Note: the PDK is modified. The flow below ran on IHP SG13G2 with a modified .lib file, in which the cells' delays, pin capacitances and power were randomly rescaled. The results are therefore not those of the original IHP SG13G2. The other PDK files (.lef, .gds, wire RC) are unchanged.

<file path="config.mk">
export PLATFORM = ihp-sg13g2
export DESIGN_NAME = sha256_msg_ctrl
export DESIGN_NICKNAME = d
export VERILOG_FILES = /design/src/rtl/sha256_pkg.sv /design/src/rtl/sha256_tail_pad.sv /design/src/rtl/sha256_msg_ctrl.sv
export SDC_FILE = /design/constraint.sdc
export NUM_CORES = 1
export LEC_CHECK = 0
export ABC_AREA = 1
export ABC_CLOCK_PERIOD_IN_PS = 2100
export BUFFER_PORTS_ARGS = -buffer_cell sg13g2_buf_2
export CAP_MARGIN = 10
export CORE_ASPECT_RATIO = 0.9
export CORE_UTILIZATION = 40
export CTS_CLUSTER_DIAMETER = 200
export DETAILED_ROUTE_END_ITERATION = 8
export GPL_ROUTABILITY_DRIVEN = 0
export LIB_FILES = /design/modified/sg13g2_stdcell_typ_1p20V_25C.lib
export PLACE_DENSITY = 0.56
export SYNTH_ARGS = -nofsm -noshare
export SYNTH_HDL_FRONTEND = slang
export SYNTH_HIERARCHICAL = 1
export SYNTH_SLANG_ARGS = --single-unit
</file>
<file path="constraint.sdc">
create_clock -name clk -period 2.1 [get_ports clk]
set_input_delay 0 -clock clk [delete_from_list [all_inputs] [get_ports clk]]
set_output_delay 0 -clock clk [all_outputs]
set_load 0.05 [all_outputs]
</file>
<file path="src/rtl/sha256_pkg.sv">
// Shared SHA-256 constants and the message-controller state encoding.
package sha256_pkg;

  localparam int          SHA_BLOCK_WORDS = 16;
  localparam logic [31:0] SHA_PAD_WORD    = 32'h8000_0000;
  localparam int          SHA_LEN_HI_IDX  = 14;
  localparam int          SHA_LEN_LO_IDX  = 15;

  typedef enum logic [2:0] {
    ST_IDLE,
    ST_DATA,
    ST_PAD80,
    ST_PAD_ZERO,
    ST_LEN_HI,
    ST_LEN_LO,
    ST_WAIT_CORE
  } ShaCtrlState;

endpackage

</file>
<file path="src/rtl/sha256_tail_pad.sv">
// Masks the unused bytes of a short final message word and inserts the 0x80 marker.
// Purely combinational; nbytes of 4 or more passes the word through untouched.
module sha256_tail_pad
  import sha256_pkg::*;
(
  input  logic [31:0] data_i,
  input  logic [2:0]  nbytes_i,
  output logic [31:0] data_o
);

  always_comb begin
    case (nbytes_i)
      3'd0:    data_o = SHA_PAD_WORD;
      3'd1:    data_o = {data_i[31:24], 24'h80_0000};
      3'd2:    data_o = {data_i[31:16], 16'h8000};
      3'd3:    data_o = {data_i[31:8], 8'h80};
      default: data_o = data_i;
    endcase
  end

endmodule

</file>
<file path="src/rtl/sha256_msg_ctrl.sv">
// SHA-256 padding sequencer: streams message words into 16-word blocks for the core.
// Zero-latency pass-through of data words; in_rdy follows blk_rdy, generated words hold until blk_rdy.
module sha256_msg_ctrl
  import sha256_pkg::*;
#(
  parameter int LEN_W = 64
) (
  input  logic        clk,
  input  logic        rst,
  input  logic        in_vld,
  output logic        in_rdy,
  input  logic [31:0] in_data,
  input  logic        in_last,
  input  logic [2:0]  in_nbytes,
  output logic        blk_vld,
  input  logic        blk_rdy,
  output logic [31:0] blk_data,
  output logic        blk_first,
  output logic        blk_eob,
  output logic        blk_final,
  input  logic        core_done,
  output logic        msg_done,
  output logic        busy
);

  localparam logic [3:0] LAST_IDX    = 4'(SHA_BLOCK_WORDS - 1);
  localparam logic [3:0] PRE_LEN_IDX = 4'(SHA_LEN_HI_IDX - 1);
  localparam logic [3:0] LEN_LO_IDX  = 4'(SHA_LEN_LO_IDX);

  ShaCtrlState      state_q, state_d, resume_q, resume_d;
  logic [3:0]       widx_q, widx_d;
  logic [LEN_W-1:0] len_q, len_d;
  logic             first_q, first_d, final_q, final_d;
  logic             busy_q, busy_d, msg_done_q, msg_done_d;

  logic [31:0]      tail_word, blk_word;
  logic [63:0]      len_64;
  logic [5:0]       add_bits;
  logic             tail_short, blk_vld_raw, in_rdy_raw, blk_xfer;
  ShaCtrlState      after_st, pad_after;

  sha256_tail_pad u_tail_pad (
    .data_i   (in_data),
    .nbytes_i (in_nbytes),
    .data_o   (tail_word)
  );

  assign len_64     = 64'(len_q);
  assign tail_short = in_last && (in_nbytes < 3'd4);
  assign add_bits   = tail_short ? {in_nbytes, 3'b000} : 6'd32;
  // Every pad word goes to LEN_HI only when the length pair still fits in this block.
  assign pad_after  = (widx_q == PRE_LEN_IDX) ? ST_LEN_HI : ST_PAD_ZERO;

  always_comb begin
    blk_vld_raw = 1'b0;
    in_rdy_raw  = 1'b0;
    blk_word    = '0;
    after_st    = state_q;
    case (state_q)
      ST_IDLE, ST_DATA: begin
        blk_vld_raw = in_vld;
        in_rdy_raw  = blk_rdy;
        blk_word    = tail_short ? tail_word : in_data;
        if (!in_last)        after_st = ST_DATA;
        else if (tail_short) after_st = pad_after;
        else                 after_st = ST_PAD80;
      end
      ST_PAD80: begin
        blk_vld_raw = 1'b1;
        blk_word    = SHA_PAD_WORD;
        after_st    = pad_after;
      end
      ST_PAD_ZERO: begin
        blk_vld_raw = 1'b1;
        after_st    = pad_after;
      end
      ST_LEN_HI: begin
        blk_vld_raw = 1'b1;
        blk_word    = len_64[63:32];
        after_st    = ST_LEN_LO;
      end
      ST_LEN_LO: begin
        blk_vld_raw = 1'b1;
        blk_word    = len_64[31:0];
        after_st    = ST_IDLE;
      end
      default: ;
    endcase

    blk_xfer   = blk_vld_raw && blk_rdy && !rst;
    state_d    = state_q;
    resume_d   = resume_q;
    widx_d     = widx_q;
    len_d      = len_q;
    first_d    = first_q;
    final_d    = final_q;
    busy_d     = busy_q;
    msg_done_d = 1'b0;

    if (blk_xfer) begin
      if (state_q == ST_IDLE) begin
        first_d = 1'b1;
        busy_d  = 1'b1;
        len_d   = LEN_W'(add_bits);
      end else if (state_q == ST_DATA) begin
        len_d = len_q + LEN_W'(add_bits);
      end
      if (state_q == ST_LEN_LO) final_d = 1'b1;
      if (widx_q == LAST_IDX) begin
        widx_d   = '0;
        first_d  = 1'b0;
        state_d  = ST_WAIT_CORE;
        resume_d = after_st;
      end else begin
        widx_d  = widx_q + 4'd1;
        state_d = after_st;
      end
    end else if ((state_q == ST_WAIT_CORE) && core_done) begin
      if (final_q) begin
        state_d    = ST_IDLE;
        final_d    = 1'b0;
        busy_d     = 1'b0;
        msg_done_d = 1'b1;
      end else begin
        state_d = resume_q;
      end
    end
  end

  always_ff @(posedge clk) begin
    if (rst) begin
      state_q    <= ST_IDLE;
      resume_q   <= ST_IDLE;
      widx_q     <= '0;
      len_q      <= '0;
      first_q    <= 1'b0;
      final_q    <= 1'b0;
      busy_q     <= 1'b0;
      msg_done_q <= 1'b0;
    end else begin
      state_q    <= state_d;
      resume_q   <= resume_d;
      widx_q     <= widx_d;
      len_q      <= len_d;
      first_q    <= first_d;
      final_q    <= final_d;
      busy_q     <= busy_d;
      msg_done_q <= msg_done_d;
    end
  end

  // Handshake outputs are forced low while reset is held so nothing transfers mid-reset.
  assign blk_vld   = blk_vld_raw && !rst;
  assign in_rdy    = in_rdy_raw && !rst;
  assign blk_data  = blk_vld ? blk_word : 32'h0;
  assign blk_first = blk_vld && ((state_q == ST_IDLE) || first_q);
  assign blk_eob   = blk_vld && (widx_q == LAST_IDX);
  assign blk_final = blk_vld && (state_q == ST_LEN_LO) && (widx_q == LEN_LO_IDX);
  assign msg_done  = msg_done_q;
  assign busy      = busy_q;

endmodule

</file>
<file path="ihp-sg13g2_excerpts/config.mk">
# From ihp-sg13g2/config.mk (excerpt)
# The design's config.mk overrides what is set with ?=.
export DONT_USE_CELLS += \
sg13g2_lgcp_1 \
sg13g2_sighold \
sg13g2_slgcp_1 \
sg13g2_dfrbp_2
export IO_PLACER_V ?= Metal2
export IO_PLACER_H ?= Metal3
export MIN_ROUTING_LAYER    ?= Metal2
export MAX_ROUTING_LAYER    ?= Metal5
</file>
<file path="ihp-sg13g2_excerpts/tech.lef">
# From ihp-sg13g2/lef/sg13g2_tech.lef (excerpt)
LAYER Metal2
  TYPE ROUTING ;
  DIRECTION VERTICAL ;
  PITCH 0.48 ;
  WIDTH 0.20 ;
END Metal2
LAYER Metal3
  TYPE ROUTING ;
  DIRECTION HORIZONTAL ;
  PITCH 0.42 ;
  WIDTH 0.20 ;
END Metal3
LAYER Metal4
  TYPE ROUTING ;
  DIRECTION VERTICAL ;
  PITCH 0.48 ;
  WIDTH 0.20 ;
END Metal4
LAYER Metal5
  TYPE ROUTING ;
  DIRECTION HORIZONTAL ;
  PITCH 0.42 ;
  WIDTH 0.20 ;
END Metal5
# From ihp-sg13g2/lef/sg13g2_stdcell.lef (excerpt)
SITE CoreSite
  CLASS CORE ;
  SIZE 0.48 BY 3.78 ;
END CoreSite
</file>
<file path="ihp-sg13g2_excerpts/setRC.tcl">
# From ihp-sg13g2/setRC.tcl (excerpt)
# Resistance in kohm and capacitance in pF, per um of wire. Final timing uses extracted values instead.
set_layer_rc -layer Metal2 -resistance 2.53519E-03 -capacitance 1.69121E-04
set_layer_rc -layer Metal3 -resistance 1.54329E-03 -capacitance 1.82832E-04
set_layer_rc -layer Metal4 -resistance 6.31424E-04 -capacitance 1.66454E-04
set_layer_rc -layer Metal5 -resistance 6.84051E-04 -capacitance 8.57431E-05
set_wire_rc -signal -resistance 2.07259E-03 -capacitance 1.73072E-04
set_wire_rc -clock -resistance 2.48603E-03 -capacitance 1.44812E-04
</file>
<file path="ihp-sg13g2_excerpts/modified/cells.lib">
/* Modified .lib (not the original IHP SG13G2 values) */
/* Excerpt of the modified library that the flow read. Cells: for some kinds of gate, the type with
   the most total area after synthesis (run 1). Some cells of the worst setup path after synthesis
   (run 1) are included. Delay tables are given for some arcs of that path, cut to the rows and
   columns near its slews and loads. Where several tables fit an arc's edges, the slowest sets its
   delay; tables that set no delay on this path are left out. The other tables are samples, cut to
   their first index points. Other cells, attributes and tables are omitted. */
/* /design/modified/sg13g2_stdcell_typ_1p20V_25C.lib (modified) */
library (sg13g2_stdcell_typ_1p20V_25C) {
  delay_model : table_lookup;
  capacitive_load_unit (1,pf);
  leakage_power_unit : "1pW";
  time_unit : "1ns";
  voltage_unit : "1V";
  nom_voltage : 1.2;
  power_lut_template (POWER_7x7ds1) {
    variable_1 : input_transition_time;
    variable_2 : total_output_net_capacitance;
  }
  lu_table_template (TIMING_DELAY_7x7ds1) {
    variable_1 : input_net_transition;
    variable_2 : total_output_net_capacitance;
  }
  power_lut_template (passive_POWER_7x1ds1) {
    variable_1 : input_transition_time;
  }
  cell (sg13g2_a21o_1) {
    area : 12.7008;
    cell_leakage_power : 106.058;
    pin (X) {
      direction : "output";
      function : "((A1*A2)+B1)";
      max_capacitance : 0.3;
      timing () {
        related_pin : "A1";
        timing_sense : positive_unate;
        timing_type : combinational;
        when : "!B1";
        cell_rise (TIMING_DELAY_7x7ds1) {
          index_1 ("0.0966, 0.174, 0.3294");
          index_2 ("0.001, 0.0234");
          values ( \
            "0.145804, 0.234324", \
            "0.177584, 0.267508", \
            "0.224394, 0.316028" \
          );
        }
      }
    }
    pin (A1) {
      direction : "input";
      capacitance : 0.00342415;
    }
    pin (A2) {
      direction : "input";
      capacitance : 0.00353725;
    }
    pin (B1) {
      direction : "input";
      capacitance : 0.00331585;
    }
  }
  cell (sg13g2_and3_1) {
    area : 12.7008;
    cell_leakage_power : 161.328;
    pin (X) {
      direction : "output";
      function : "(A*B*C)";
      max_capacitance : 0.3;
      timing () {
        related_pin : "A";
        timing_sense : positive_unate;
        timing_type : combinational;
        cell_rise (TIMING_DELAY_7x7ds1) {
          index_1 ("0.0186, 0.0966");
          index_2 ("0.039, 0.0648, 0.108");
          values ( \
            "0.232513, 0.31223, 0.444861", \
            "0.268697, 0.34841, 0.481118" \
          );
        }
      }
    }
    pin (A) {
      direction : "input";
      capacitance : 0.00233286;
    }
    pin (B) {
      direction : "input";
      capacitance : 0.00231326;
    }
    pin (C) {
      direction : "input";
      capacitance : 0.00232068;
    }
  }
  cell (sg13g2_buf_1) {
    area : 7.2576;
    cell_leakage_power : 98.1821;
    pin (X) {
      direction : "output";
      function : "A";
      max_capacitance : 0.3;
    }
    pin (A) {
      direction : "input";
      capacitance : 0.00278397;
    }
  }
  cell (sg13g2_buf_2) {
    area : 9.072;
    pin (X) {
      direction : "output";
      function : "A";
      max_capacitance : 0.6;
      timing () {
        related_pin : "A";
        timing_sense : positive_unate;
        timing_type : combinational;
        cell_fall (TIMING_DELAY_7x7ds1) {
          index_1 ("0.0186, 0.0966");
          index_2 ("0.001, 0.0468, 0.078");
          values ( \
            "0.0750887, 0.150759, 0.193978", \
            "0.119714, 0.196983, 0.240308" \
          );
        }
      }
    }
    pin (A) {
      direction : "input";
      capacitance : 0.00322169;
    }
  }
  cell (sg13g2_dfrbpq_1) {
    area : 48.9888;
    cell_leakage_power : 428.833;
    pin (Q) {
      direction : "output";
      function : "IQ";
      max_capacitance : 0.3;
      timing () {
        related_pin : "CLK";
        timing_sense : non_unate;
        timing_type : rising_edge;
        cell_fall (TIMING_DELAY_7x7ds1) {
          index_1 ("0.0186, 0.0966");
          index_2 ("0.001, 0.0234");
          values ( \
            "0.128057, 0.173568", \
            "0.159272, 0.204888" \
          );
        }
      }
    }
    pin (CLK) {
      direction : "input";
      capacitance : 0.00265889;
      internal_power () {
        rise_power (passive_POWER_7x1ds1) {
          index_1 ("0.0186, 0.0966, 0.174");
          values ( \
            "0.00718042, 0.00692933, 0.00694648" \
          );
        }
      }
    }
    pin (D) {
      direction : "input";
      capacitance : 0.00136284;
    }
    pin (RESET_B) {
      direction : "input";
      capacitance : 0.00488319;
    }
    ff (IQ,IQN) {
      clear : "RESET_B'";
      clocked_on : "CLK";
      next_state : "D";
    }
  }
  cell (sg13g2_inv_1) {
    area : 5.4432;
    cell_leakage_power : 43.4722;
    pin (Y) {
      direction : "output";
      function : "!(A)";
      max_capacitance : 0.3;
      internal_power () {
        related_pin : "A";
        rise_power (POWER_7x7ds1) {
          index_1 ("0.0186, 0.0966");
          index_2 ("0.001, 0.0234, 0.039");
          values ( \
            "0.00115396, 0.00148392, 0.00147939", \
            "0.00115362, 0.00130025, 0.00135851" \
          );
        }
      }
    }
    pin (A) {
      direction : "input";
      capacitance : 0.00255203;
    }
  }
  cell (sg13g2_inv_2) {
    area : 7.2576;
    pin (Y) {
      direction : "output";
      function : "!(A)";
      max_capacitance : 0.6;
      timing () {
        related_pin : "A";
        timing_sense : negative_unate;
        timing_type : combinational;
        cell_rise (TIMING_DELAY_7x7ds1) {
          index_1 ("0.0186, 0.0966, 0.174");
          index_2 ("0.001, 0.0468, 0.078");
          values ( \
            "0.0143054, 0.0674417, 0.102039", \
            "0.0269308, 0.101373, 0.137358", \
            "0.0330612, 0.128084, 0.168387" \
          );
        }
      }
    }
    pin (A) {
      direction : "input";
      capacitance : 0.00505064;
    }
  }
  cell (sg13g2_nand2_1) {
    area : 7.2576;
    cell_leakage_power : 100.745;
    pin (Y) {
      direction : "output";
      function : "!(A*B)";
      max_capacitance : 0.3;
      internal_power () {
        related_pin : "B";
        rise_power (POWER_7x7ds1) {
          index_1 ("0.0186, 0.0966, 0.174");
          index_2 ("0.001, 0.0234");
          values ( \
            "0.00216751, 0.00233145", \
            "0.001998, 0.00218019", \
            "0.00212727, 0.00211166" \
          );
        }
      }
    }
    pin (A) {
      direction : "input";
      capacitance : 0.00279935;
    }
    pin (B) {
      direction : "input";
      capacitance : 0.00288878;
    }
  }
  cell (sg13g2_nand3_1) {
    area : 9.072;
    pin (Y) {
      direction : "output";
      function : "!(A*B*C)";
      max_capacitance : 0.3;
      timing () {
        related_pin : "A";
        timing_sense : negative_unate;
        timing_type : combinational;
        cell_fall (TIMING_DELAY_7x7ds1) {
          index_1 ("0.0186, 0.0966");
          index_2 ("0.001, 0.0234, 0.039");
          values ( \
            "0.0364616, 0.149602, 0.226844", \
            "0.0576191, 0.180177, 0.257859" \
          );
        }
      }
    }
    pin (A) {
      direction : "input";
      capacitance : 0.00279338;
    }
    pin (B) {
      direction : "input";
      capacitance : 0.00291921;
    }
    pin (C) {
      direction : "input";
      capacitance : 0.00288979;
    }
  }
  cell (sg13g2_nor2_1) {
    area : 7.2576;
    cell_leakage_power : 88.7281;
    pin (Y) {
      direction : "output";
      function : "!(A+B)";
      max_capacitance : 0.3;
      timing () {
        related_pin : "A";
        timing_sense : negative_unate;
        timing_type : combinational;
        cell_rise (TIMING_DELAY_7x7ds1) {
          index_1 ("0.0186, 0.0966");
          index_2 ("0.001, 0.0234");
          values ( \
            "0.0444648, 0.183292", \
            "0.0695472, 0.216282" \
          );
        }
      }
    }
    pin (A) {
      direction : "input";
      capacitance : 0.00398329;
    }
    pin (B) {
      direction : "input";
      capacitance : 0.00382397;
    }
  }
  cell (sg13g2_o21ai_1) {
    area : 9.072;
    cell_leakage_power : 131.706;
    pin (Y) {
      direction : "output";
      function : "!((A1+A2)*B1)";
      max_capacitance : 0.3;
      timing () {
        related_pin : "A1";
        timing_sense : negative_unate;
        timing_type : combinational;
        cell_rise (TIMING_DELAY_7x7ds1) {
          index_1 ("0.0186, 0.0966");
          index_2 ("0.001, 0.0234");
          values ( \
            "0.0888992, 0.297424", \
            "0.126813, 0.340523" \
          );
        }
      }
    }
    pin (A1) {
      direction : "input";
      capacitance : 0.00364127;
    }
    pin (A2) {
      direction : "input";
      capacitance : 0.00360785;
    }
    pin (B1) {
      direction : "input";
      capacitance : 0.0034664;
    }
  }
  cell (sg13g2_or3_1) {
    area : 12.7008;
    cell_leakage_power : 135.335;
    pin (X) {
      direction : "output";
      function : "(A+B+C)";
      max_capacitance : 0.3;
      timing () {
        related_pin : "A";
        timing_sense : positive_unate;
        timing_type : combinational;
        cell_rise (TIMING_DELAY_7x7ds1) {
          index_1 ("0.0186, 0.0966");
          index_2 ("0.001, 0.0234");
          values ( \
            "0.0529362, 0.108402", \
            "0.0864624, 0.142251" \
          );
        }
      }
    }
    pin (A) {
      direction : "input";
      capacitance : 0.00225698;
    }
    pin (B) {
      direction : "input";
      capacitance : 0.00219904;
    }
    pin (C) {
      direction : "input";
      capacitance : 0.00209068;
    }
  }
  cell (sg13g2_tiehi) {
    area : 7.2576;
    cell_leakage_power : 42.3883;
    pin (L_HI) {
      direction : "output";
      function : "1";
    }
  }
}
</file>
# results with the modified .lib
# Cells and area after synthesis (run 1), for the excerpt's cell types
# synth_cell_usage
lib_cell	n	total_area_um2
dfrbpq_1	75	3674.2
inv_1	270	1469.7
nand2_1	185	1342.7
nand3_1	144	1306.4
o21ai_1	96	870.9
buf_1	22	159.7
nor2_1	22	159.7
a21o_1	11	139.7
inv_2	15	108.9
buf_2	3	27.2
and3_1	2	25.4
or3_1	1	12.7
tiehi	1	7.3
types not in the excerpt (13)	152	1520.5
all cells	999	10824.7

# Slew, load and delay along the worst setup path after synthesis (run 1)
# Ideal clock, no wire load.
# synth_launch
kind	register to register
launch_clock_arrival_ns	0.0000
# synth_arcs
lib_cell	pins	edges	in_slew_ns	load_cap_pF	cell_delay_ns	t_out_ns
dfrbpq_1	CLK->Q	rise->fall	0.0000	0.0032	0.1250	0.1250
buf_2	A->X	fall->fall	0.0172	0.0246	0.1133	0.2383
nor2_1	A->Y	fall->rise	0.0613	0.0071	0.0970	0.3353
and3_1	A->X	rise->rise	0.0856	0.0528	0.3063	0.6416
nand2_1	A->Y	rise->fall	0.2500	0.0120	0.1247	0.7664
buf_4	A->X	fall->fall	0.0976	0.0319	0.1500	0.9163
inv_2	A->Y	fall->rise	0.0505	0.0329	0.0626	0.9789
nand2_1	B->Y	rise->fall	0.0618	0.0053	0.0564	1.0354
inv_1	A->Y	fall->rise	0.0386	0.0142	0.0535	1.0888
nand2_1	A->Y	rise->fall	0.0542	0.0130	0.0791	1.1680
nor2_1	B->Y	fall->rise	0.0734	0.0117	0.1260	1.2939
a21o_1	A1->X	rise->rise	0.1272	0.0028	0.1656	1.4596
nand3_1	A->Y	rise->fall	0.0379	0.0025	0.0495	1.5090
inv_1	A->Y	fall->rise	0.0418	0.0014	0.0219	1.5310
# synth_path_end
arrival_ns	1.5310
required_ns	2.0053
setup_slack_ns	0.4744

# results with the modified .lib
==> flow_summary.json, run 1 <==
{
  "outcome": "finished with violations",
  "failed_checks": "fanout limit",
  "final-setup-viol-count": 0,
  "fin_crit_sh_pct": 90.2,
  "drive_gt1_share_pct": 11.4,
  "layout.area.seq_mm2": 0.00367,
  "n_antenna_cell": 0,
  "grt_antenna_before_repair": 0,
  "finalMaxSlewViolations": 0,
  "unique_cell_type_count_in_the_yosys_netlist": 26,
  "synthesized_cell_area_mm2": 0.0108,
  "yosys_warnings": 4,
  "coreArea_mm2": 0.0261,
  "worst_ep_required_time_ns": 2.10,
  "first_global_vias": 6382,
  "tritoncts.num_buffers": 17,
  "max_slew.worst_pin.slew_ns": 0.328,
  "dp_slack_ns": 0.269,
  "critPathLaunchType": "flip-flop",
  "synth.top_cells.by_area": "sg13g2_dfrbpq_1 34%, sg13g2_inv_1 14%, sg13g2_nand2_1 12%, sg13g2_nand3_1 12%, sg13g2_o21ai_1 8.0%",
  "timing.max_slew.rel_slack_pct": 86.9,
  "leakage_component_of_the_power_nw": 659,
  "postPlaceCellArea_mm2": 0.0122,
  "synthesis.instances": 999,
  "cts.clk_slew.worst_paths_ns": 0.04,
  "cell_rows": 40,
  "globalRoute.totalOverflow": 0,
  "initial_util_pct": 41.4,
  "synthDominantCellAreaShare_pct": 33.9,
  "ff2ff_setup_slack_ns": 0.26,
  "ant_nets": 0,
  "layout.nets": 1243,
  "area_of_the_multi_input_gates_mm2": 0.00523,
  "stdcell_area_mm2": 0.0131,
  "grt_max_degree": 17,
  "fanout_violations": 1,
  "cp_data_arrival_time_ns": 1.89,
  "synth-seq-cells": 75,
  "total_number_of_vias": 6237,
  "tightest_hold_margin_ns": 0.0706,
  "clock_sink_count": 75,
  "critPathCaptureType": "primary output",
  "post_synth.cell_area_avg_um2": 10.8,
  "power_per_cell_area_mw_per_mm2": 225,
  "clock_latency_ns": 0.42,
  "setup_tns_ns": 0,
  "place.port_buffers": 79,
  "dieArea_mm2": 0.0398,
  "count_of_tritonroute_iterations_in_the_first_routing_pass": 5,
  "highest_ir_drop_seen_on_vdd_v": 0.0308,
  "min-delay-path-class": "in2reg",
  "post-route-min-period_ns": 1.89,
  "grt_first_pass_wirelength_um": 40400,
  "fp.dieH_um": 191,
  "cts.htree.levels": 4,
  "drt-vias-per-instance": 5.18,
  "die_width_um": 208,
  "cts_root_buffer": "sg13g2_buf_8",
  "nWellTaps": 0,
  "worst_setup_path_type": "reg2out",
  "max-cap-violations": 0,
  "post-route-drc-count": 0,
  "cts_tree": "built",
  "crit_fanout": 8,
  "drtIter0Drc": 315,
  "fill_cells": 1701,
  "wire_per_inst_um": 21.0,
  "global_route.usage.total_pct": 8.78,
  "hpwl_um": 20800,
  "timing.final.hold_violations": 0,
  "fin_clk_skew_ns": 0.00378,
  "pin_count": 80,
  "synthToLayoutAreaGrowth_pct": 21.0,
  "layout_setup_ws_ns": 0.206,
  "synth_top_cell_by_area": "sg13g2_dfrbpq_1",
  "synth.yosys.seq_area_share_pct": 33.9,
  "maxClockFrequency_mhz": 528,
  "postSynth.topFlopCell": "sg13g2_dfrbpq_1",
  "grt_setup_unrepaired": "false",
  "cts_buffer_depth": 2,
  "totalWireLength_um": 25300
}
==> registers in the layout, summed over array words and instances, names as in the netlist <==
name,cells
busy,1
final_q,1
first_q,1
len_64,61
msg_done,1
resume_q,3
state_q,3
widx_q,4
==> per-layer routing <==
metal / routed length, um / track usage [%] / up-vias
Metal5: 0 / 0 / -
Metal3: 12000 / 15.3 / 106
Metal1: - / - / 3412
Metal2: 12700 / 20.3 / 2719
Metal4: 590 / 0 / 0
==> synth_stat cells (3+ instances only) <==
library cell / n
sg13g2_nand3_1: 144
sg13g2_nand2_2: 12
sg13g2_buf_1: 22
sg13g2_inv_1: 270
sg13g2_inv_2: 15
sg13g2_buf_2: 3
sg13g2_nand2b_1: 90
sg13g2_nor2_1: 22
sg13g2_a21o_1: 11
sg13g2_buf_4: 7
sg13g2_nand4_1: 19
sg13g2_nand3b_1: 5
sg13g2_nor2_2: 4
sg13g2_o21ai_1: 96
sg13g2_nand2_1: 185
sg13g2_dfrbpq_1: 75
sg13g2_nor3_1: 7
==> cell type report <==
class,instances,share of cell area (%)
Clock buffer,22,6.00
Multi-Input combinational cell,603,39.9
Inverter,287,12.2
Sequential cell,75,28.0
Tie cell,75,4.16
Timing Repair Buffer,143,9.65
==> critical path, cell delays in order (launching register included) <==
cell and delay, ns:
sg13g2_dfrbpq_1 0.21, sg13g2_nor2_1 0.16, sg13g2_buf_1 0.22, sg13g2_buf_1 0.24
sg13g2_buf_2 0.22, sg13g2_nand3_1 0.08, sg13g2_inv_1 0.03, sg13g2_o21ai_1 0.09
sg13g2_inv_1 0.04, sg13g2_buf_2 0.17
==> cell usage in the layout (no fill, tap or decap) <==
cell type / n
sg13g2_buf_8: 1
sg13g2_a21oi_1: 1
sg13g2_dfrbpq_1: 75
sg13g2_nor3_1: 7
sg13g2_inv_1: 270
sg13g2_nor2_2: 4
sg13g2_buf_1: 54
sg13g2_inv_4: 2
sg13g2_nand2_2: 12
sg13g2_a21o_1: 11
sg13g2_inv_2: 15
sg13g2_and3_1: 2
sg13g2_dlygate4sd3_1: 7
sg13g2_nand3_1: 144
sg13g2_nor2_1: 22
sg13g2_o21ai_1: 96
sg13g2_buf_4: 1
sg13g2_nand4_1: 19
sg13g2_buf_2: 86
sg13g2_nor4_1: 2
sg13g2_buf_16: 16
sg13g2_tiehi: 75
sg13g2_and2_1: 1
sg13g2_or2_1: 1
sg13g2_nand2_1: 185
sg13g2_nand3b_1: 5
sg13g2_or3_1: 1
sg13g2_nand2b_1: 90
==> metrics by stage <==
step | std cells | util, % | total power [W]
final | 1205 | 50.1 | 0.00295
after global routing | 1205 | 50.1 | 0.00309
after CTS | 1203 | 50.1 | 0.00298
after detailed placement | 1174 | 46.6 | 0.00172
after global placement | 1174 | 46.6 | 0.00172
after floorplan | 1073 | - | 0.00159
==> power by group <==
group | internal (W) | switching, W
sequential | 0.00126 | 0.00000718
clock | 0.000701 | 0.000542
combinational | 0.000133 | 0.000308
==> kinds of logic (layout without fill, tap and decap cells) <==
group | count (synthesis) | in the layout | synth area share, %
AOI/OAI and AO/OA | 108 | 108 | 9.42
and+or+nand+nor | 495 | 495 | 38.9
other | 1 | 75 | 0.0670
buffers and inverters | 320 | 452 | 17.7
DFF | 75 | 75 | 33.9
==> path summary, 6_finish.rpt <==
kind | startpoint | to | cells after the start
hold / removal | in_vld | len_64[18]$_SDFFE_PP0P_ | 7
setup / recovery | state_q[2]$_SDFFE_PP0P_ | blk_data[28] | 9
hold reg to reg | final_q$_SDFFE_PP0P_ | msg_done$_SDFF_PP0_ | 2
setup reg to reg | len_64[9]$_SDFFE_PP0P_ | len_64[61]$_SDFFE_PP0P_ | 16
==> timing repair <==
| action | in CTS | in global routing |
|---|---|---|
| hold endpoints to repair | 11 | 0 |
| hold buffers | 7 | 0 |
| setup buffers | 0 | 2 |
| gates resized for setup | 0 | 3 |
| setup endpoints to repair | 0 | 15 |
No activity file was read; power rests on OpenSTA's default activity.
==> run 2: changes to the inputs <==
--- a/config.mk
+++ b/config.mk
@@ -6,9 +6,8 @@
 export NUM_CORES = 1
 export LEC_CHECK = 0
 export ABC_AREA = 1
-export ABC_CLOCK_PERIOD_IN_PS = 2100
+export ABC_CLOCK_PERIOD_IN_PS = 2500
 export BUFFER_PORTS_ARGS = -buffer_cell sg13g2_buf_2
-export CAP_MARGIN = 10
 export CORE_ASPECT_RATIO = 0.9
 export CORE_UTILIZATION = 40
 export CTS_CLUSTER_DIAMETER = 200
==> constraint.sdc (replaced) <==
create_clock -name clk -period 2.5 [get_ports clk]
set_input_delay 0 -clock clk [delete_from_list [all_inputs] [get_ports clk]]
set_output_delay 0 -clock clk [all_outputs]
set_load 0.05 [all_outputs]
# results with the modified .lib
==> flow_summary.json, run 2 (same netlist as run 1, synthesis figures left out) <==
{
  "maxClockFrequency_mhz": 448,
  "drt-vias-per-instance": 5.09,
  "timing.final.hold_violations": 0,
  "clock_latency_ns": 0.42,
  "tritoncts.num_buffers": 17,
  "fanout_violations": 1,
  "use_metal3_pct": 15.2,
  "cp_common_cell": "sg13g2_buf_1",
  "crit_fanout": 8,
  "postPlaceCellArea_mm2": 0.0121,
  "grt.metal2_usage_pct": 20.1,
  "report.power.total_w": 0.00247,
  "largest_reg_flops": 61,
  "failed_checks": "fanout limit",
  "grt_antenna_before_repair": 0,
  "dieArea_mm2": 0.0398,
  "cts_root_buffer": "sg13g2_buf_8",
  "fill_cells": 1720,
  "hpwl_um": 20600,
  "layout.nets": 1236,
  "fp.dieH_um": 191,
  "global_route.usage.total_pct": 8.74,
  "finalMaxSlewViolations": 0,
  "critPathCaptureType": "primary output",
  "fin_crit_sh_pct": 89.3,
  "max-cap-violations": 0,
  "grt.metal4_usage_pct": 0.0221,
  "total_number_of_vias": 6093,
  "post-route-drc-count": 0,
  "grt_setup_unrepaired": "false",
  "globalRoute.totalOverflow": 0,
  "tightest_hold_margin_ns": 0.0771,
  "nWellTaps": 0,
  "setup_tns_ns": 0,
  "min-delay-path-class": "in2reg",
  "critPathLaunchType": "flip-flop",
  "synthToLayoutAreaGrowth_pct": 20.4,
  "leakage_component_of_the_power_nw": 658,
  "layout.cells.most_common_list": "270 x sg13g2_inv_1, 185 x sg13g2_nand2_1, 144 x sg13g2_nand3_1",
  "power_per_cell_area_mw_per_mm2": 189,
  "totalWireLength_um": 24900,
  "final-setup-viol-count": 0,
  "final_common_cell": "sg13g2_inv_1",
  "post-route-min-period_ns": 2.23,
  "initial_util_pct": 41.4,
  "dp_slack_ns": 0.668,
  "cts.htree.levels": 4,
  "timing.max_slew.rel_slack_pct": 85.5,
  "cts_tree": "built",
  "outcome": "finished with violations",
  "drtIter0Drc": 313,
  "worst_setup_path_type": "reg2out",
  "wire_per_inst_um": 20.8,
  "drive_gt1_share_pct": 10.8,
  "fin_clk_skew_ns": 0.00622,
  "count_of_tritonroute_iterations_in_the_first_routing_pass": 6,
  "grt_max_degree": 17,
  "n_antenna_cell": 0,
  "cts_buffer_depth": 2,
  "critical_path.max_stage_delay_ns": 0.34,
  "stdcell_area_mm2": 0.0130,
  "highest_ir_drop_seen_on_vdd_v": 0.00877,
  "grt_first_pass_wirelength_um": 40100,
  "pin_count": 80,
  "worst_path_max_delay_cell": "sg13g2_buf_1",
  "cp_cell_sequence": "buf_1 -> inv_1 -> nand3_1 -> buf_1 -> buf_1 -> o21ai_1 -> o21ai_1 -> inv_1 -> buf_2",
  "cp_data_arrival_time_ns": 2.23,
  "place.port_buffers": 79,
  "first_global_vias": 6407,
  "worst_ep_required_time_ns": 2.50,
  "cell_rows": 40,
  "ant_nets": 0,
  "ctsResizeCount": 0,
  "coreArea_mm2": 0.0261,
  "layout_setup_ws_ns": 0.266,
  "die_width_um": 208,
  "clock_sink_count": 75,
  "cts.clk_slew.worst_paths_ns": 0.04,
  "max_slew.worst_pin.slew_ns": 0.362,
  "grt-busiest-layer": "Metal2"
}
run 2: worst max-delay path: cells and delay by family (launching register included):
kind            cells  cell delay (ns)
compound gates      2             0.30
buf+inv             6             1.04
simple gates        1             0.31
flops               1             0.16
run 2: per-stage QoR:
step	utilization [%]	std cells
finish	49.9	1198
detailed placement	46.4	1169
floorplan	-	1073
CTS	49.9	1198
global route	49.9	1198
global placement	46.4	1169
run 2: worst paths after layout:
check	startpoint	end	slack [ns]	cells past startpoint
worst max register to register	len_64[8]$_SDFFE_PP0P_	len_64[45]$_SDFFE_PP0P_	0.65	14
worst max-delay path	state_q[1]$_SDFFE_PP0P_	blk_data[9]	0.27	9
worst min-delay path	in_vld	final_q$_SDFFE_PP0P_	0.08	8
worst min register to register	final_q$_SDFFE_PP0P_	msg_done$_SDFF_PP0_	0.24	2
run 2: routing by layer:
| metal | vias to the layer above | wire length [um] |
|---|---|---|
| Metal1 | 3408 | - |
| Metal2 | 2597 | 12600 |
| Metal3 | 84 | 11800 |
| Metal4 | 4 | 542 |
| Metal5 | - | 5 |
run 2: final cells by class:
cell class,count,area [um2],share of cell area [%]
clock buffers,22,786,6.03
inverters,287,1600,12.3
multi-input cells,603,5230,40.1
flip-flops and latches,75,3670,28.2
tie cells,75,544,4.18
repair buffers,136,1190,9.16
run 2: power breakdown:
| part | internal (W) | switching, W |
|---|---|---|
| Clock | 0.000588 | 0.000448 |
| Sequential | 0.00106 | 0.00000577 |
| Combinational | 0.000109 | 0.000256 |
run 2: repair_timing:
item	CTS	global route
setup endpoints to repair	0	0
setup buffers	0	0
hold buffers	7	0
endpoints found under the hold margin	12	0
==> run 3: changes to the inputs <==
--- a/config.mk
+++ b/config.mk
@@ -7,14 +7,14 @@
 export LEC_CHECK = 0
 export ABC_AREA = 1
 export ABC_CLOCK_PERIOD_IN_PS = 2500
-export BUFFER_PORTS_ARGS = -buffer_cell sg13g2_buf_2
+export BUFFER_PORTS_ARGS = -buffer_cell sg13g2_buf_1
 export CORE_ASPECT_RATIO = 0.9
 export CORE_UTILIZATION = 40
 export CTS_CLUSTER_DIAMETER = 200
 export DETAILED_ROUTE_END_ITERATION = 8
 export GPL_ROUTABILITY_DRIVEN = 0
 export LIB_FILES = /design/modified/sg13g2_stdcell_typ_1p20V_25C.lib
-export PLACE_DENSITY = 0.56
+export PLACE_DENSITY = 0.61
 export SYNTH_ARGS = -nofsm -noshare
 export SYNTH_HDL_FRONTEND = slang
 export SYNTH_HIERARCHICAL = 1
# results with the modified .lib
==> flow_summary.json, run 3 (same netlist as run 1, synthesis figures left out) <==
{
  "count_of_tritonroute_iterations_in_the_first_routing_pass": 4,
  "final-setup-viol-count": 0,
  "drt-vias-per-instance": 5.20,
  "cp_common_cell": "sg13g2_buf_1",
  "crit_fanout": 8,
  "totalWireLength_um": 24700,
  "clock_latency_ns": 0.42,
  "pwr-share-comb_pct": 14.4,
  "finalMaxSlewViolations": 0,
  "grt_setup_unrepaired": "false",
  "metal4_wirelength_um": 480,
  "cts_tree": "built",
  "grt_max_degree": 17,
  "cp_cell_sequence": "nor2_1 -> buf_1 -> buf_1 -> buf_1 -> nand3_1 -> inv_1 -> o21ai_1 -> inv_1 -> buf_1",
  "cts_buffer_depth": 2,
  "fin_clk_skew_ns": 0.00467,
  "clock_power_share_pct": 42.2,
  "die_width_um": 208,
  "final_core_utilization_pct": 49.1,
  "tritoncts.num_buffers": 17,
  "route.metal3.wl_um": 11900,
  "numPlacedInstances": 1165,
  "nWellTaps": 0,
  "global_route.usage.total_pct": 8.54,
  "final_standard_cell_count_with_taps_included_and_fillers_excluded": 1192,
  "fin_crit_sh_pct": 89.4,
  "cell_rows": 40,
  "worst_setup_path_type": "reg2out",
  "report.power.total_w": 0.00246,
  "wire_per_inst_um": 20.7,
  "maxClockFrequency_mhz": 448,
  "critPathLaunchType": "flip-flop",
  "hpwl_um": 20300,
  "grt_first_pass_wirelength_um": 39300,
  "leakage_component_of_the_power_nw": 667,
  "post-route-min-period_ns": 2.23,
  "final_common_cell": "sg13g2_inv_1",
  "pin_count": 80,
  "routedLengthmetal2_um": 12400,
  "failed_checks": "fanout limit",
  "post-route-drc-count": 0,
  "initial_util_pct": 41.4,
  "fp.dieH_um": 191,
  "power.switching_fraction_pct": 28.9,
  "power_per_cell_area_mw_per_mm2": 192,
  "max-cap-violations": 0,
  "critPathCaptureType": "primary output",
  "synthToLayoutAreaGrowth_pct": 18.5,
  "cts.clk_slew.worst_paths_ns": 0.04,
  "timing.final.hold_violations": 0,
  "dp_slack_ns": 0.587,
  "first_global_vias": 6285,
  "total_number_of_vias": 6194,
  "cts_root_buffer": "sg13g2_buf_8",
  "n_antenna_cell": 0,
  "grt_antenna_before_repair": 0,
  "switchingPower_w": 0.000709,
  "layout_setup_ws_ns": 0.266,
  "drive_gt1_share_pct": 4.36,
  "largest_reg_flops": 61,
  "max_slew.worst_pin.slew_ns": 0.376,
  "critical_path.max_stage_delay_ns": 0.31,
  "fanout_violations": 1,
  "place.port_buffers": 79,
  "timing.max_slew.rel_slack_pct": 85.0,
  "outcome": "finished with violations",
  "power_report.internal_total_w": 0.00175,
  "cp_data_arrival_time_ns": 2.23,
  "p_seq_share_pct": 43.4,
  "dieArea_mm2": 0.0398,
  "worst_ep_required_time_ns": 2.50,
  "highest_ir_drop_seen_on_vdd_v": 0.00385,
  "coreArea_mm2": 0.0261,
  "min-delay-path-class": "in2reg",
  "layout.nets": 1230,
  "drtIter0Drc": 271,
  "worst_path_max_delay_cell": "sg13g2_nor2_1",
  "setup_tns_ns": 0,
  "layout.cells.most_common_list": "270 x sg13g2_inv_1, 185 x sg13g2_nand2_1, 144 x sg13g2_nand3_1",
  "postCtsSetupRepairBufs": 0,
  "clock_sink_count": 75,
  "globalRoute.totalOverflow": 0,
  "ant_nets": 0,
  "cts.htree.levels": 4
}
run 3: stage by stage:
| step | instance area (um2) | hold slack [ns] |
|---|---|---|
| after floorplan | 11400 | 0.105 |
| after global placement | 12000 | 0.224 |
| after detailed placement | 12000 | 0.226 |
| after CTS | 12800 | 0.00721 |
| after global routing | 12800 | 0.0435 |
| final | 12800 | 0.0356 |
run 3: final timing paths:
kind	from	to	slack, ns	cells after the start
setup reg to reg	state_q[2]$_SDFFE_PP0P_	len_64[55]$_SDFFE_PP0P_	0.60	12
hold / removal	in_vld	widx_q[0]$_SDFFE_PP0P_	0.04	8
hold reg to reg	final_q$_SDFFE_PP0P_	msg_done$_SDFF_PP0_	0.23	2
setup / recovery	state_q[2]$_SDFFE_PP0P_	blk_data[23]	0.27	9
run 3: timing repair:
action | CTS | global route
resized for setup | 0 | 1
endpoints found under the setup margin | 0 | 8
endpoints found under the hold margin | 11 | 0
hold buffers | 5 | 0
run 3: critical path, delay by kind of cell, from the launching register on:
kind,cells,cell delay [ns]
AO/OA/AOI/OAI,1,0.09
buffers and inverters,6,1.06
AND/OR/NAND/NOR,2,0.47
flip-flops,1,0.20
run 3: area by class of cell:
type	instances	area, um2
fillers	1691	13300
multi-input cells	603	5230
clock buffers	22	786
inverters	287	1600
flip-flops and latches	75	3670
repair buffers	130	992
tie cells	75	544
run 3: layer usage:
metal,vias up,share of wire [%],global-route usage [%]
Metal5,-,0,0
Metal4,0,1.9,0.0662
Metal3,92,48,14.9
Metal2,2710,50,19.6
Metal1,3392,-,-
run 3: power by group through the flow:
stage	clock network (W)	logic, W	registers, W
final	0.00104	0.000354	0.00107
after global routing	0.00111	0.000398	0.00107
after CTS	0.00106	0.000355	0.00107
after detailed placement	0	0.000350	0.00108
after global placement	0	0.000350	0.00108
after floorplan	0	0.000259	0.00108
